## src/rtl/bcd_digit_chain.sv

```systemverilog
// Cascaded BCD digit counter fed by an upstream decade-counter carry.
// Adds clear/load/enable control and a valid/ready snapshot port.
module bcd_digit_chain #(
    parameter  int DIGITS = 4,
    localparam int CW     = 4 * DIGITS
) (
    input  logic          clk,
    input  logic          rst,
    input  logic          en,
    input  logic          tick_in,
    input  logic          clr,
    input  logic          load,
    input  logic [CW-1:0] load_val,
    output logic [CW-1:0] cnt,
    output logic          ovf,
    output logic          load_err,
    input  logic          snap_req,
    output logic [CW-1:0] snap_data,
    output logic          snap_valid,
    input  logic          snap_ready,
    output logic          snap_miss
);

    typedef enum logic {
        S_EMPTY,
        S_FULL
    } snap_state_t;

    logic [CW-1:0] cnt_q, cnt_d;
    logic          ovf_q, ovf_d;
    logic          load_err_q, load_err_d;
    logic [CW-1:0] snap_data_q, snap_data_d;
    logic          snap_miss_q, snap_miss_d;
    snap_state_t   state_q, state_d;

    logic [CW-1:0] inc_val;
    logic          inc_wrap;
    logic [CW-1:0] load_clean;
    logic          load_bad;

    // Ripple a +1 through the digits; carry out of the top digit is a wrap.
    always_comb begin
        logic       carry;
        logic [3:0] dig;
        inc_val = cnt_q;
        carry   = 1'b1;
        for (int i = 0; i < DIGITS; i++) begin
            dig = cnt_q[4*i +: 4];
            if (carry) begin
                if (dig == 4'd9) begin
                    inc_val[4*i +: 4] = 4'd0;
                end else begin
                    inc_val[4*i +: 4] = dig + 4'd1;
                    carry = 1'b0;
                end
            end
        end
        inc_wrap = carry;
    end

    // Replace any non-BCD load digit with 0 and flag it.
    always_comb begin
        load_clean = load_val;
        load_bad   = 1'b0;
        for (int i = 0; i < DIGITS; i++) begin
            if (load_val[4*i +: 4] > 4'd9) begin
                load_clean[4*i +: 4] = 4'd0;
                load_bad = 1'b1;
            end
        end
    end

    // Count next-state: clr > load > accepted tick > hold.
    always_comb begin
        cnt_d      = cnt_q;
        ovf_d      = 1'b0;
        load_err_d = 1'b0;
        if (clr) begin
            cnt_d = '0;
        end else if (load) begin
            cnt_d      = load_clean;
            load_err_d = load_bad;
        end else if (en && tick_in) begin
            cnt_d = inc_val;
            ovf_d = inc_wrap;
        end
    end

    // Snapshot FSM; captures the pre-update count of the request cycle.
    always_comb begin
        state_d     = state_q;
        snap_data_d = snap_data_q;
        snap_miss_d = snap_miss_q & ~clr;
        unique case (state_q)
            S_EMPTY: begin
                if (snap_req) begin
                    snap_data_d = cnt_q;
                    state_d     = S_FULL;
                end
            end
            S_FULL: begin
                if (snap_ready) begin
                    if (snap_req) begin
                        snap_data_d = cnt_q;
                    end else begin
                        state_d = S_EMPTY;
                    end
                end else if (snap_req) begin
                    snap_miss_d = 1'b1;
                end
            end
            default: state_d = S_EMPTY;
        endcase
    end

    // State registers with synchronous reset.
    always_ff @(posedge clk) begin
        if (rst) begin
            cnt_q       <= '0;
            ovf_q       <= 1'b0;
            load_err_q  <= 1'b0;
            snap_data_q <= '0;
            snap_miss_q <= 1'b0;
            state_q     <= S_EMPTY;
        end else begin
            cnt_q       <= cnt_d;
            ovf_q       <= ovf_d;
            load_err_q  <= load_err_d;
            snap_data_q <= snap_data_d;
            snap_miss_q <= snap_miss_d;
            state_q     <= state_d;
        end
    end

    assign cnt        = cnt_q;
    assign ovf        = ovf_q;
    assign load_err   = load_err_q;
    assign snap_data  = snap_data_q;
    assign snap_valid = (state_q == S_FULL);
    assign snap_miss  = snap_miss_q;

endmodule

```

## config.mk

```make
export PLATFORM = asap7
export DESIGN_NAME = bcd_digit_chain
export DESIGN_NICKNAME = d
export VERILOG_FILES = /design/src/rtl/bcd_digit_chain.sv
export SDC_FILE = /design/constraint.sdc
export NUM_CORES = 1
export LEC_CHECK = 0
export ABC_CLOCK_PERIOD_IN_PS = 360
export BUFFER_PORTS_ARGS = -buffer_cell BUFx2_ASAP7_75t_R
export CORE_ASPECT_RATIO = 1.5
export CORE_MARGIN = 1
export CORE_UTILIZATION = 39
export CORNER = WC
export CTS_CLUSTER_SIZE = 14
export DETAILED_ROUTE_END_ITERATION = 8
export HOLD_SLACK_MARGIN = 12.0
export PLACE_DENSITY_LB_ADDON = 0.25
export SLEW_MARGIN = 0
export SYNTH_ARGS = -nofsm -noshare
export SYNTH_HDL_FRONTEND = slang
export SYNTH_SLANG_ARGS = --single-unit
```

## constraint.sdc

```tcl
# times in ps, capacitances in fF
create_clock -name clk -period 360 [get_ports clk]
set_clock_uncertainty 10 [all_clocks]
set_input_delay 54 -clock clk [delete_from_list [all_inputs] [get_ports clk]]
set_output_delay 54 -clock clk [all_outputs]
set_load 3 [all_outputs]
```

==> impl_summary.md, run 1 <==
Die
The floorplan die width is 9.311 um. The floorplan has 40 rows. The full die area is 120.7 um^2. Once the floorplan was initialized, standard cells occupied 40.02% of the core. The core region is 78.15 um^2.

The chip height is 12.97 um. During I/O placement, the number of pins put on the boundary was 60.

Clock network
The CTS clock-pin slew for the worst setup and hold paths is 31 ps. The clock insertion delay at the later pin of the skew report is 80 ps. The number of clock buffers inserted by TritonCTS is 5. The number of buffers between clock root and the deepest sink is 2. The root buffer selected by CTS is BUFx4_ASAP7_75t_R. The maximum level of the CTS H-tree is 2. CTS saw 36 sinks. The clock tree from TritonCTS is built.

Drt
After detailed routing, the average wire length per cell comes to 1.541 um. The detail route stage leaves a number of antenna-violating nets equal to 0. Dividing the detail-routed via count by the number of cells gives 5.915.

In the routed design, unresolved DRC markers number 0. The detailed router finished its first iteration with 56 violations. The total vias in the final route is 2449. The first TritonRoute pass finished after 4 iterations. The routed wire length is 638 um.

Setup path
Of all nets on the critical path, the largest fanout is 3. Data on the critical path arrives at its endpoint at 438 ps. The slack of the worst reg-to-reg path is -11 ps. The count of cells along the worst register-to-register path is 5. STA puts the critical path data required time at 427 ps. In this run the critical register-to-register path is launched from cnt[1]. The destination of the worst register-to-register timing path is cnt[6]. The signal on the critical path passes through INVx4 > OR5x1 > OR4x1 > AO21x1 > OA211x2.

The worst setup path is captured at a flip-flop. The delay contributed by the slowest stage of the critical path is 106 ps. STA classifies the critical path startpoint as a flip-flop.

Among all stages on the critical path, the largest delay is contributed by DFFHQNx1_ASAP7_75t_R. By startpoint and endpoint, the worst setup path is classified as reg -> reg.

STA
Setup repair after global routing could not meet its margin everywhere. The post-route setup TNS is -12.95 ps. At the pin with the least slew margin, the transition time is 152.3 ps. The setup slack after layout is -11.08 ps.

Of the available clock period, the critical path in the final layout requires 103.1%. The highest achievable clock rate is 2695 MHz. The count of endpoints failing setup in the final report is 2. The total count of max-transition violations in the final report is 0. The worst pin sits at a relative slew slack of 52.40%. The minimum period implied by the final worst setup slack is 371.1 ps. The final hold violation count was 0.

Cells and area
The share of final-layout standard cells stronger than drive strength 1 is 49.10%. Summing all non-filler instances in the final layout gives an area of 38.75 um^2. The repair_antennas step left the layout with diodes totalling 0.

The final net count is 357. The post-synthesis to final-layout area growth is 23.92%.

Min path
The worst hold path was traced through 3 stages. The min-delay analysis places its worst path in the category in -> reg. The path with the worst hold slack has its endpoint at cnt[3]. The start point of the worst min-delay path is load_val[3].

Yosys
The biggest area contributor in the post-synthesis netlist is DFFHQNx1_ASAP7_75t_R. When the netlist entered floorplanning its net count stood at 290. The post-synthesis cell count is 266. The top cell type by area accounts for 33.57% of the synthesized area. By area the synthesized netlist is led by DFFHQNx1_ASAP7_75t_R 34%, OA211x2_ASAP7_75t_R 9.7%, BUFx2_ASAP7_75t_R 7.2%, AO21x1_ASAP7_75t_R 5.9%, NAND2x1_ASAP7_75t_R 5.9%. In this run, synthesis produced a sequential element count of 36. Sequential elements use 33.57% of the synthesized area. The area of the mapped netlist is 31.27 um^2. The mean area per synthesized cell is 0.1176 um^2. The share of flip-flops with an asynchronous set or reset is 0%.

The dominant register cell in the synthesized netlist is DFFHQNx1_ASAP7_75t_R. Yosys instantiated no cell more often than INVx1_ASAP7_75t_R. After synthesis, the most frequently instantiated cells are 39 x INVx1_ASAP7_75t_R, 36 x DFFHQNx1_ASAP7_75t_R, 31 x BUFx2_ASAP7_75t_R, 26 x OA211x2_ASAP7_75t_R. The count of cell types in the netlist is 32. For this run, the number of Yosys warnings is 1.

Placement
The area after detailed placement is 37.18 um^2. The congestion estimate from routability-driven global placement came to 0.5084. The sum of net half-perimeters after detailed placement is 508 um.

The number of buffers inserted by port buffering is 59.

Power
The share of total power in sequential cells is 49.2%. The share of total power dissipated in combinational logic is 20.5%. The total net switching power is 0.05518 mW.

IR analysis of the VDD net gives a maximum drop of 1.748 mV. In this run the static leakage power is 502.7 nW. In this run switching power makes up 26.83% of total power. Cell internal power was estimated by the tool at 0.1500 mW. The portion of total power attributed to the clock network is 30.3%. The power density of the placed cells is 5308 nW/um^2.

Run
The tool flagged a number of max-cap violations equal to 0.

GRT
The total overflow left after global routing is 0. Entering global routing, the biggest net connects 33 pins. The via count of the first global-routing pass came to 2295. The wire length of the first global-routing pass is 1019 um. The total global routing track utilization is 6.507%.

Outcome
The flow ran to the end, but the final reports show violations. The final reports fail on setup timing.
## layer usage
layer / GRT usage [%] / vias up / wire length [um]
M7: 0 / - / 0
M6: 0 / 0 / 0
M5: 2.668 / 0 / 28
M4: 2.460 / 32 / 53
M3: 13.04 / 133 / 301
M2: 13.68 / 1266 / 254
M1: - / 1018 / -
## worst max-delay path, delay by kind of cell, from the launching register on
family,cells,cell delay [ps]
buffers and inverters,1,18
and+or+nand+nor,2,148
AOI/OAI and AO/OA,2,86
DFF,1,106
## cell usage in the layout, fill, tap and decap left out, types with 2 or more instances in the layout
cell type	netlist	layout
AND5x2_ASAP7_75t_R	2	2
AO21x1_ASAP7_75t_R	21	21
AO32x1_ASAP7_75t_R	4	4
DFFHQNx1_ASAP7_75t_R	36	36
INVx1_ASAP7_75t_R	39	39
AND4x1_ASAP7_75t_R	8	8
OR2x2_ASAP7_75t_R	2	2
OAI21x1_ASAP7_75t_R	3	3
AOI211x1_ASAP7_75t_R	4	4
OR3x1_ASAP7_75t_R	8	8
NAND2x1_ASAP7_75t_R	21	21
AND3x1_ASAP7_75t_R	9	9
INVx3_ASAP7_75t_R	3	4
NOR2x1_ASAP7_75t_R	7	7
AND2x2_ASAP7_75t_R	11	11
AND5x1_ASAP7_75t_R	2	2
OA21x2_ASAP7_75t_R	5	5
XNOR2x2_ASAP7_75t_R	5	5
INVx2_ASAP7_75t_R	4	4
BUFx2_ASAP7_75t_R	31	92
OA211x2_ASAP7_75t_R	26	26
OR4x1_ASAP7_75t_R	3	3
BUFx4_ASAP7_75t_R	0	5
## per-stage QoR
step	setup slack, ps	std cells	util [%]	hold slack, ps	total power, mW
2_1_floorplan	-48.00	266	-	61.17	0.1366
3_3_place_gp	-3.365	397	47.57	90.93	0.1459
3_5_place_dp	-10.02	397	47.57	90.16	0.1460
4_1_cts	-8.722	412	49.33	13.27	0.2068
5_1_grt	-16.17	414	49.59	18.23	0.2111
6_report	-11.08	414	49.59	18.94	0.2057
## state kept, by name (all words and copies together), names as in the netlist
name	cells
snap_valid	1
load_err	1
cnt	16
snap_data	16
snap_miss	1
ovf	1
## power by group through the flow
stage	logic, mW	registers [mW]	clock network (mW)
after floorplan	0.0319	0.105	0
after global placement	0.0412	0.105	0
after detailed placement	0.0412	0.105	0
after CTS	0.0422	0.101	0.0633
after global routing	0.0446	0.101	0.0651
final	0.0422	0.101	0.0623
## area by class of cell
| type | count | area, um^2 |
|---|---|---|
| Multi-Input combinational cell | 149 | 15.83 |
| Timing Repair Buffer | 94 | 6.984 |
| Clock buffer | 7 | 0.7873 |
| Clock inverter | 1 | 0.07290 |
| Sequential cell | 36 | 10.50 |
| Inverter | 47 | 2.245 |
| Tap cell | 80 | 2.333 |
| Fill cell | 451 | 39.40 |
## cells by family after synthesis
family / after synthesis / share of synthesized area (%)
AO/OA/AOI/OAI: 67 / 23.78
XOR/XNOR: 5 / 2.564
AND/OR/NAND/NOR: 77 / 24.29
buffers and inverters: 81 / 15.80
flip-flops: 36 / 33.57
## how the worst max path moves through the flow
| stage | startpoint | to |
|---|---|---|
| CTS | cnt[1] | cnt[6] |
| global route | cnt[1] | cnt[6] |
| global placement | cnt[1] | cnt[6] |
| floorplan | cnt[1] | cnt[6] |
| detailed placement | cnt[1] | cnt[6] |
| finish | cnt[1] | cnt[6] |
## timing repair
action                                  4_1_cts  5_1_grt
gates resized for setup                       0        1
cloned                                        0        0
hold buffers                                  5        1
hold endpoints to repair                      3        1
endpoints found under the setup margin        2        4
setup buffers                                 2        1
pin swaps                                     1        2
Note: power is estimated with default switching activity, not from simulation.
==> run 2: changes to the inputs <==
--- a/config.mk
+++ b/config.mk
@@ -14,8 +14,9 @@
 export CTS_CLUSTER_SIZE = 14
 export DETAILED_ROUTE_END_ITERATION = 8
 export HOLD_SLACK_MARGIN = 12.0
-export PLACE_DENSITY_LB_ADDON = 0.25
+export PLACE_DENSITY = 0.64
 export SLEW_MARGIN = 0
 export SYNTH_ARGS = -nofsm -noshare
 export SYNTH_HDL_FRONTEND = slang
 export SYNTH_SLANG_ARGS = --single-unit
+export TNS_END_PERCENT = 30
==> run 2 against run 1 <==
Effect of this change: the run still ends with setup timing unresolved; hold slack got worse by 2.2 ps; combinational power about the same; register-to-register slack better by 3 ps; routed wire length down 1.4%; count of clock-buffer cells in the layout stayed put; critical endpoint unchanged.
==> impl_summary.md, run 2 (synthesis gave the netlist of run 1 again) <==
Outcome
The flow ran to the end, but the final reports show violations. The final reports fail on setup timing.

Power
The switching portion of total power is 26.80%. The worst-case vdd ir drop is 1.469 mV. The portion of total power attributed to the clock network is 28.3%. For this design the static power due to leakage is 494.4 nW. Internal power comes to 0.1457 mW.

For this design the total switching power over the nets is 0.05352 mW. Sequential cells account for 50.7% of the total power. Overall power consumption after layout is estimated at 0.1997 mW. Combinational logic burns 21.0% of the power. For this design the ratio of total power to cell area is 5209 nW/um^2.

Placement
Port buffering added 59 buffers. Detailed placement ended at an HPWL of 498.6 um. The number of instances in the placed design is 394. The routability congestion estimate is 0.4939.

Cells and area
Registers take 10.50 um^2. 0 antenna diodes ended up in the layout. The most common cell after layout, fill and taps aside is BUFx2_ASAP7_75t_R.

The number of fill cells in the layout is 463. The library cells used most frequently in the layout, excluding fill and tap cells, are 84 x BUFx2_ASAP7_75t_R, 39 x INVx1_ASAP7_75t_R, 36 x DFFHQNx1_ASAP7_75t_R. The multi-input combinational cells in the finished layout cover a total of 15.83 um^2.

The final instance count without filler cells is 409. The net count of the finished layout is 353. The post-route netlist has 48.33% of its cells at a drive strength greater than 1. From synthesis to final layout, the design area changed by 22.56%.

Die
In this run the vertical extent of the chip is 12.97 um. The number of top-level pins is 60. Once the floorplan was initialized, standard cells occupied 40.02% of the core. The number of core rows is 40. In this run the standard cell core region covers 78.15 um^2. The die covers 120.7 um^2.

The floorplan die width is 9.311 um.

STA
The headroom to the max-slew limit is 53.04%. Setup violations remaining at the end of the flow were counted as 1. Subtracting the final worst setup slack from the clock period gives 368.2 ps. The slew at the pin closest to its max-slew limit is 150.3 ps. Setup repair after global routing could not meet its margin everywhere. In the post-route analysis, the smallest setup slack over all paths is -8.215 ps.

The share of the cycle needed by the critical path after routing is 102.3%. The highest achievable clock rate is 2716 MHz. The final hold violation count is 0. The total count of max-transition violations in the final report is 0.

Setup path
The critical-path maximum fanout is 3. The worst register-to-register path begins at cnt[1]. STA classifies the critical path endpoint as a flip-flop.

The required arrival time at the worst endpoint is 428 ps. The cell at the slowest stage of the critical path is DFFHQNx1_ASAP7_75t_R. Walking the worst path, the cells encountered are INVx4 > OR5x1 > OR4x1 > AO21x1 > OA211x2. Data arrives at the worst endpoint at 436 ps. The worst setup path is launched from a flip-flop. In this design, the stage delay of the slowest critical-path cell is 105 ps. The kind of critical path is reg -> reg. The startpoint of the worst setup timing path is cnt[1].

Clock network
Clock-pin slew was measured on the worst setup and hold paths at 31 ps. The root buffer selected by CTS is BUFx4_ASAP7_75t_R. The number of clock buffers inserted by TritonCTS is 5. The tree built by TritonCTS fans out to 36 sinks. The clock passes through at most 2 buffers. In this run the number of H-tree levels came out at 2.

The clock tree from TritonCTS is built. The clock insertion delay at the later pin of the skew report is 79 ps.

Drt
The first routing iteration left 54 violations. The via-per-instance ratio is 5.885. For this run, design rule violations remaining after detail routing come to 0. The total vias in the final route is 2407. The detail route stage leaves a number of antenna-violating nets equal to 0. Wires add up to 629 um.

Dividing the detail-routed wire length by the instance count gives 1.538 um. The first-pass iteration count of the detailed router is 3.

Min path
In this run the worst hold path is classified as in -> reg. In this run the most critical hold path is launched from load_val[3].

GRT
The via count of the first global-routing pass was 2306. The sum of overflow across all layers after global routing is 0. The first global-routing pass estimated 1022 um of wire. For this run, the total global-route usage over all layers was measured as 6.574%. The maximum number of pins on one net before global-route repair is 33.

Run
Across the run, the number of max-cap violations was 0.
-- run 2: cell count changes in the layout (fill, tap and decap cells not counted), sizes merged --
cell,previous run,this run
BUF,101,97
INV,48,47
-- run 2: layout make-up --
type | instances | share of cell area [%]
Clock buffer | 7 | 1.940
Inverter | 47 | 5.858
Multi-Input combinational cell | 149 | 41.31
Sequential cell | 36 | 27.39
Tap cell | 80 | 6.086
Timing Repair Buffer | 90 | 17.42
-- run 2: worst paths after layout --
check        endpoint  slack, ps  cells past startpoint
max            cnt[6]         -8                      5
min            cnt[3]         17                      3
max reg2reg    cnt[6]         -8                      5
min reg2reg   cnt[15]         91                      1
-- run 2: critical path: cells and delay by family (launching register included) --
family | cells | cell delay [ps]
AO/OA/AOI/OAI | 2 | 86
flip-flops | 1 | 105
AND/OR/NAND/NOR | 2 | 148
buffers and inverters | 1 | 17
-- run 2: per-layer routing --
layer / up-vias / track usage, % / routed length [um]
M4: 30 / 2.629 / 50
M5: 0 / 2.668 / 27
M1: 1009 / - / -
M6: 0 / 0 / 0
M3: 120 / 13.48 / 302
M2: 1248 / 13.36 / 249
M7: - / 0 / 0
-- run 2: timing repair --
item	CTS	global route
hold buffers	4	2
gates resized for setup	1	1
pin swaps	1	2
endpoints found under the setup margin	2	7
setup buffers	1	1
hold endpoints to repair	3	2
-- run 2: power by group through the flow --
stage | Combinational, mW | Clock (mW) | Sequential [mW]
final | 0.0419 | 0.0565 | 0.101
after global routing | 0.0442 | 0.0601 | 0.102
after CTS | 0.0417 | 0.0577 | 0.101
after detailed placement | 0.0409 | 0 | 0.105
after global placement | 0.0409 | 0 | 0.105
after floorplan | 0.0318 | 0 | 0.105
-- run 2: stage by stage --
step           area (um^2)  util [%]  hold WS (ps)  TNS [ps]  setup slack [ps]
2_1_floorplan        31.27         -         61.17    -188.9            -48.00
3_3_place_gp         36.97     47.31         91.92    -3.098            -3.098
3_5_place_dp         36.97     47.31         91.04    -7.758            -7.758
4_1_cts              38.10     48.75         12.40    -6.856            -6.856
5_1_grt              38.33     49.05         14.22    -25.46            -16.12
6_report             38.33     49.05         16.76    -8.215            -8.215
==> run 3: changes to the inputs <==
--- a/config.mk
+++ b/config.mk
@@ -5,16 +5,16 @@
 export SDC_FILE = /design/constraint.sdc
 export NUM_CORES = 1
 export LEC_CHECK = 0
-export ABC_CLOCK_PERIOD_IN_PS = 360
+export ABC_CLOCK_PERIOD_IN_PS = 415
 export BUFFER_PORTS_ARGS = -buffer_cell BUFx2_ASAP7_75t_R
-export CORE_ASPECT_RATIO = 1.5
+export CORE_ASPECT_RATIO = 0.9
 export CORE_MARGIN = 1
 export CORE_UTILIZATION = 39
 export CORNER = WC
 export CTS_CLUSTER_SIZE = 14
 export DETAILED_ROUTE_END_ITERATION = 8
 export HOLD_SLACK_MARGIN = 12.0
-export PLACE_DENSITY = 0.64
+export PLACE_DENSITY = 0.62
 export SLEW_MARGIN = 0
 export SYNTH_ARGS = -nofsm -noshare
 export SYNTH_HDL_FRONTEND = slang
==> constraint.sdc (replaced) <==
# times in ps, capacitances in fF
create_clock -name clk -period 415 [get_ports clk]
set_clock_uncertainty 10 [all_clocks]
set_input_delay 62.25 -clock clk [delete_from_list [all_inputs] [get_ports clk]]
set_output_delay 62.25 -clock clk [all_outputs]
set_load 3 [all_outputs]
==> run 3 against run 2 <==
Effect of this change: the flow now finishes without violations; count of clock-buffer cells in the layout unchanged; flip-flop and latch count unchanged; cell count decreased by 7.8%.
==> impl_summary.md, run 3 (synthesis gave the netlist of run 1 again) <==
Cells and area
The final instance count without filler cells is 377. The antenna diode count is 0. The final net count is 338. The share of final-layout standard cells stronger than drive strength 1 is 46.03%. The top cell types in the final layout, fill and taps aside, are 80 x BUFx2_ASAP7_75t_R, 39 x INVx1_ASAP7_75t_R, 36 x DFFHQNx1_ASAP7_75t_R. Leaving out fill and tap cells, the most frequent cell in the layout is BUFx2_ASAP7_75t_R. Compared with the post-synthesis result, the final layout area differs by 16.97%. Summing all non-filler instances in the final layout gives an area of 36.58 um^2. Counting the fill cells in the layout gives 460.

Die
The die is 11.44 um wide. The effective utilization at floorplan is 39.77%. The number of core rows is 31.

The region available for standard cell placement spans 78.64 um^2. The die is 10.50 um tall. The die covers 120.1 um^2. The number of top-level pins is 60.

GRT
The layer flagged by global routing as most heavily used is M2. In the global route stage, M2 resource usage came out at 16.86%. The maximum number of pins on one net before global-route repair is 33. The sum of overflow across all layers after global routing is 0. The first global-routing pass estimated 1031 um of wire. The global-route track usage on M4 is 2.461%. The M3 demand-to-capacity share in global routing is 10.74%. The total global routing track utilization is 6.553%. The via count of the first global-routing pass came to 2174.

STA
For the pin with the worst max-slew slack, the measured transition is 148.7 ps. After layout, the worst path uses 94.60% of the clock period. In the final timing run, aggregate negative setup slack is 0 ps.

The final hold violation count is 0. The routed design could run at a clock period as short as 392.6 ps. Across all setup checks in the final design, the least slack found is 22.40 ps. The total count of max-transition violations in the final report is 0. The headroom to the max-slew limit is 53.54%.

The highest achievable clock rate is 2547 MHz. Setup violations remaining at the end of the flow were counted as 0. Setup repair after global routing left no endpoint under its margin.

Clock network
The later pin in the worst-skew pair is clocked with a latency of 78 ps. The clock tree from TritonCTS is built. The number of clock sinks seen by CTS is 36.

The post-CTS repair timing setup buffer count is 0. The root buffer cell chosen for the clock tree is BUFx2_ASAP7_75t_R. The H-tree generated during clock tree synthesis spans 2 levels.

The CTS clock-pin slew for the worst setup and hold paths is 50 ps. The number of clock buffers added by TritonCTS is 5. In this run the deepest clock path goes through 2 buffers.

Setup path
The kind of critical path is reg -> reg. The data arrival at the endpoint of the critical path is 463 ps. The critical-path maximum fanout is 5. STA classifies the critical path startpoint as a flip-flop.

For the worst setup path, the data required time is 485 ps. The cell at the slowest stage of the critical path is DFFHQNx1_ASAP7_75t_R. Walking the worst path, the cells encountered are INVx4 > OR5x1 > OR4x1 > AO21x1 > OA211x2. The delay contributed by the slowest stage of the critical path is 122 ps. The category of the worst setup path capture point is a flip-flop.

Min path
The class of the worst hold path is in -> reg.

Placement
Once detailed placement completed, the half-perimeter wirelength came to 492.2 um. The area after detailed placement is 35.43 um^2. Prior to clock tree synthesis, the placed netlist has a worst setup slack of 26.82 ps. The number of buffers inserted by port buffering is 59. The routability congestion estimate is 0.5497. The number of instances in the placed design is 363.

Run
Across the run, the number of max-cap violations was 0.

Power
For this design the ratio of total power to cell area is 4655 nW/um^2. In this run the static leakage power is 462.6 nW. The sum of internal, switching and leakage power is 0.1703 mW. IR analysis of the VDD net gives a maximum drop of 1.685 mV.

Drt
The number of DRC markers in iteration 0 is 58. The routed design has 640 um of wire. After detailed routing, the number of remaining DRC violations is 0. The average wire length per cell after detail routing is 1.698 um. The first-pass iteration count of the detailed router is 4.

After detailed routing, the number of vias per cell comes to 6.305. The total vias in the final route is 2377. Once detail routing completed, the nets flagged for antenna violations numbered 0.

Outcome
The run finished with clean final reports.
==> run 3: cell count changes in the layout (fill, tap and decap cells not counted), sizes merged <==
| cell | before | now |
|---|---|---|
| BUF | 97 | 82 |
| INV | 47 | 48 |
==> run 3: final timing paths <==
| path | depth (start not counted) | start | endpoint | slack, ps |
|---|---|---|---|---|
| hold reg to reg | 1 | cnt[15] | cnt[15] | 89 |
| setup / recovery | 5 | cnt[1] | cnt[6] | 22 |
| hold / removal | 3 | load_val[3] | cnt[3] | 22 |
| setup reg to reg | 5 | cnt[1] | cnt[6] | 22 |
==> run 3: layer usage <==
metal	routed length, um	vias up
M2	291	1222
M7	0	-
M5	28	0
M6	0	0
M1	-	980
M4	56	32
M3	263	143
==> run 3: worst max-delay path: cells and delay by family (launching register included) <==
kind / cells / cell delay (ps)
AO/OA/AOI/OAI: 2 / 87
buffers and inverters: 1 / 23
flip-flops: 1 / 122
AND/OR/NAND/NOR: 2 / 154
==> run 3: area by class of cell <==
cell class	count	area (um^2)	share of cell area, %
tap	62	1.808	4.942
sequential	36	10.50	28.70
timing repair buffer	75	5.482	14.99
multi-input combinational	149	15.83	43.28
clock buffer	7	0.6415	1.754
inverter	47	2.245	6.138
clock inverter	1	0.07290	0.1993
==> run 3: metrics by stage <==
| step | hold slack (ps) | utilization (%) |
|---|---|---|
| finish | 21.55 | 46.51 |
| global placement | 90.38 | 45.05 |
| CTS | 12.09 | 46.05 |
| global route | 15.36 | 46.51 |
| floorplan | 69.42 | - |
| detailed placement | 89.85 | 45.05 |
==> run 3: timing repair <==
action | in CTS | in global routing
hold buffers | 1 | 5
endpoints found under the hold margin | 1 | 4
gates resized for setup | 0 | 0
==> run 3: where the power goes <==
part,internal [mW],switching [mW],total (mW)
clock,0.0202,0.0272,0.0474
combinational,0.0166,0.0182,0.0352
sequential,0.0846,0.00293,0.0877
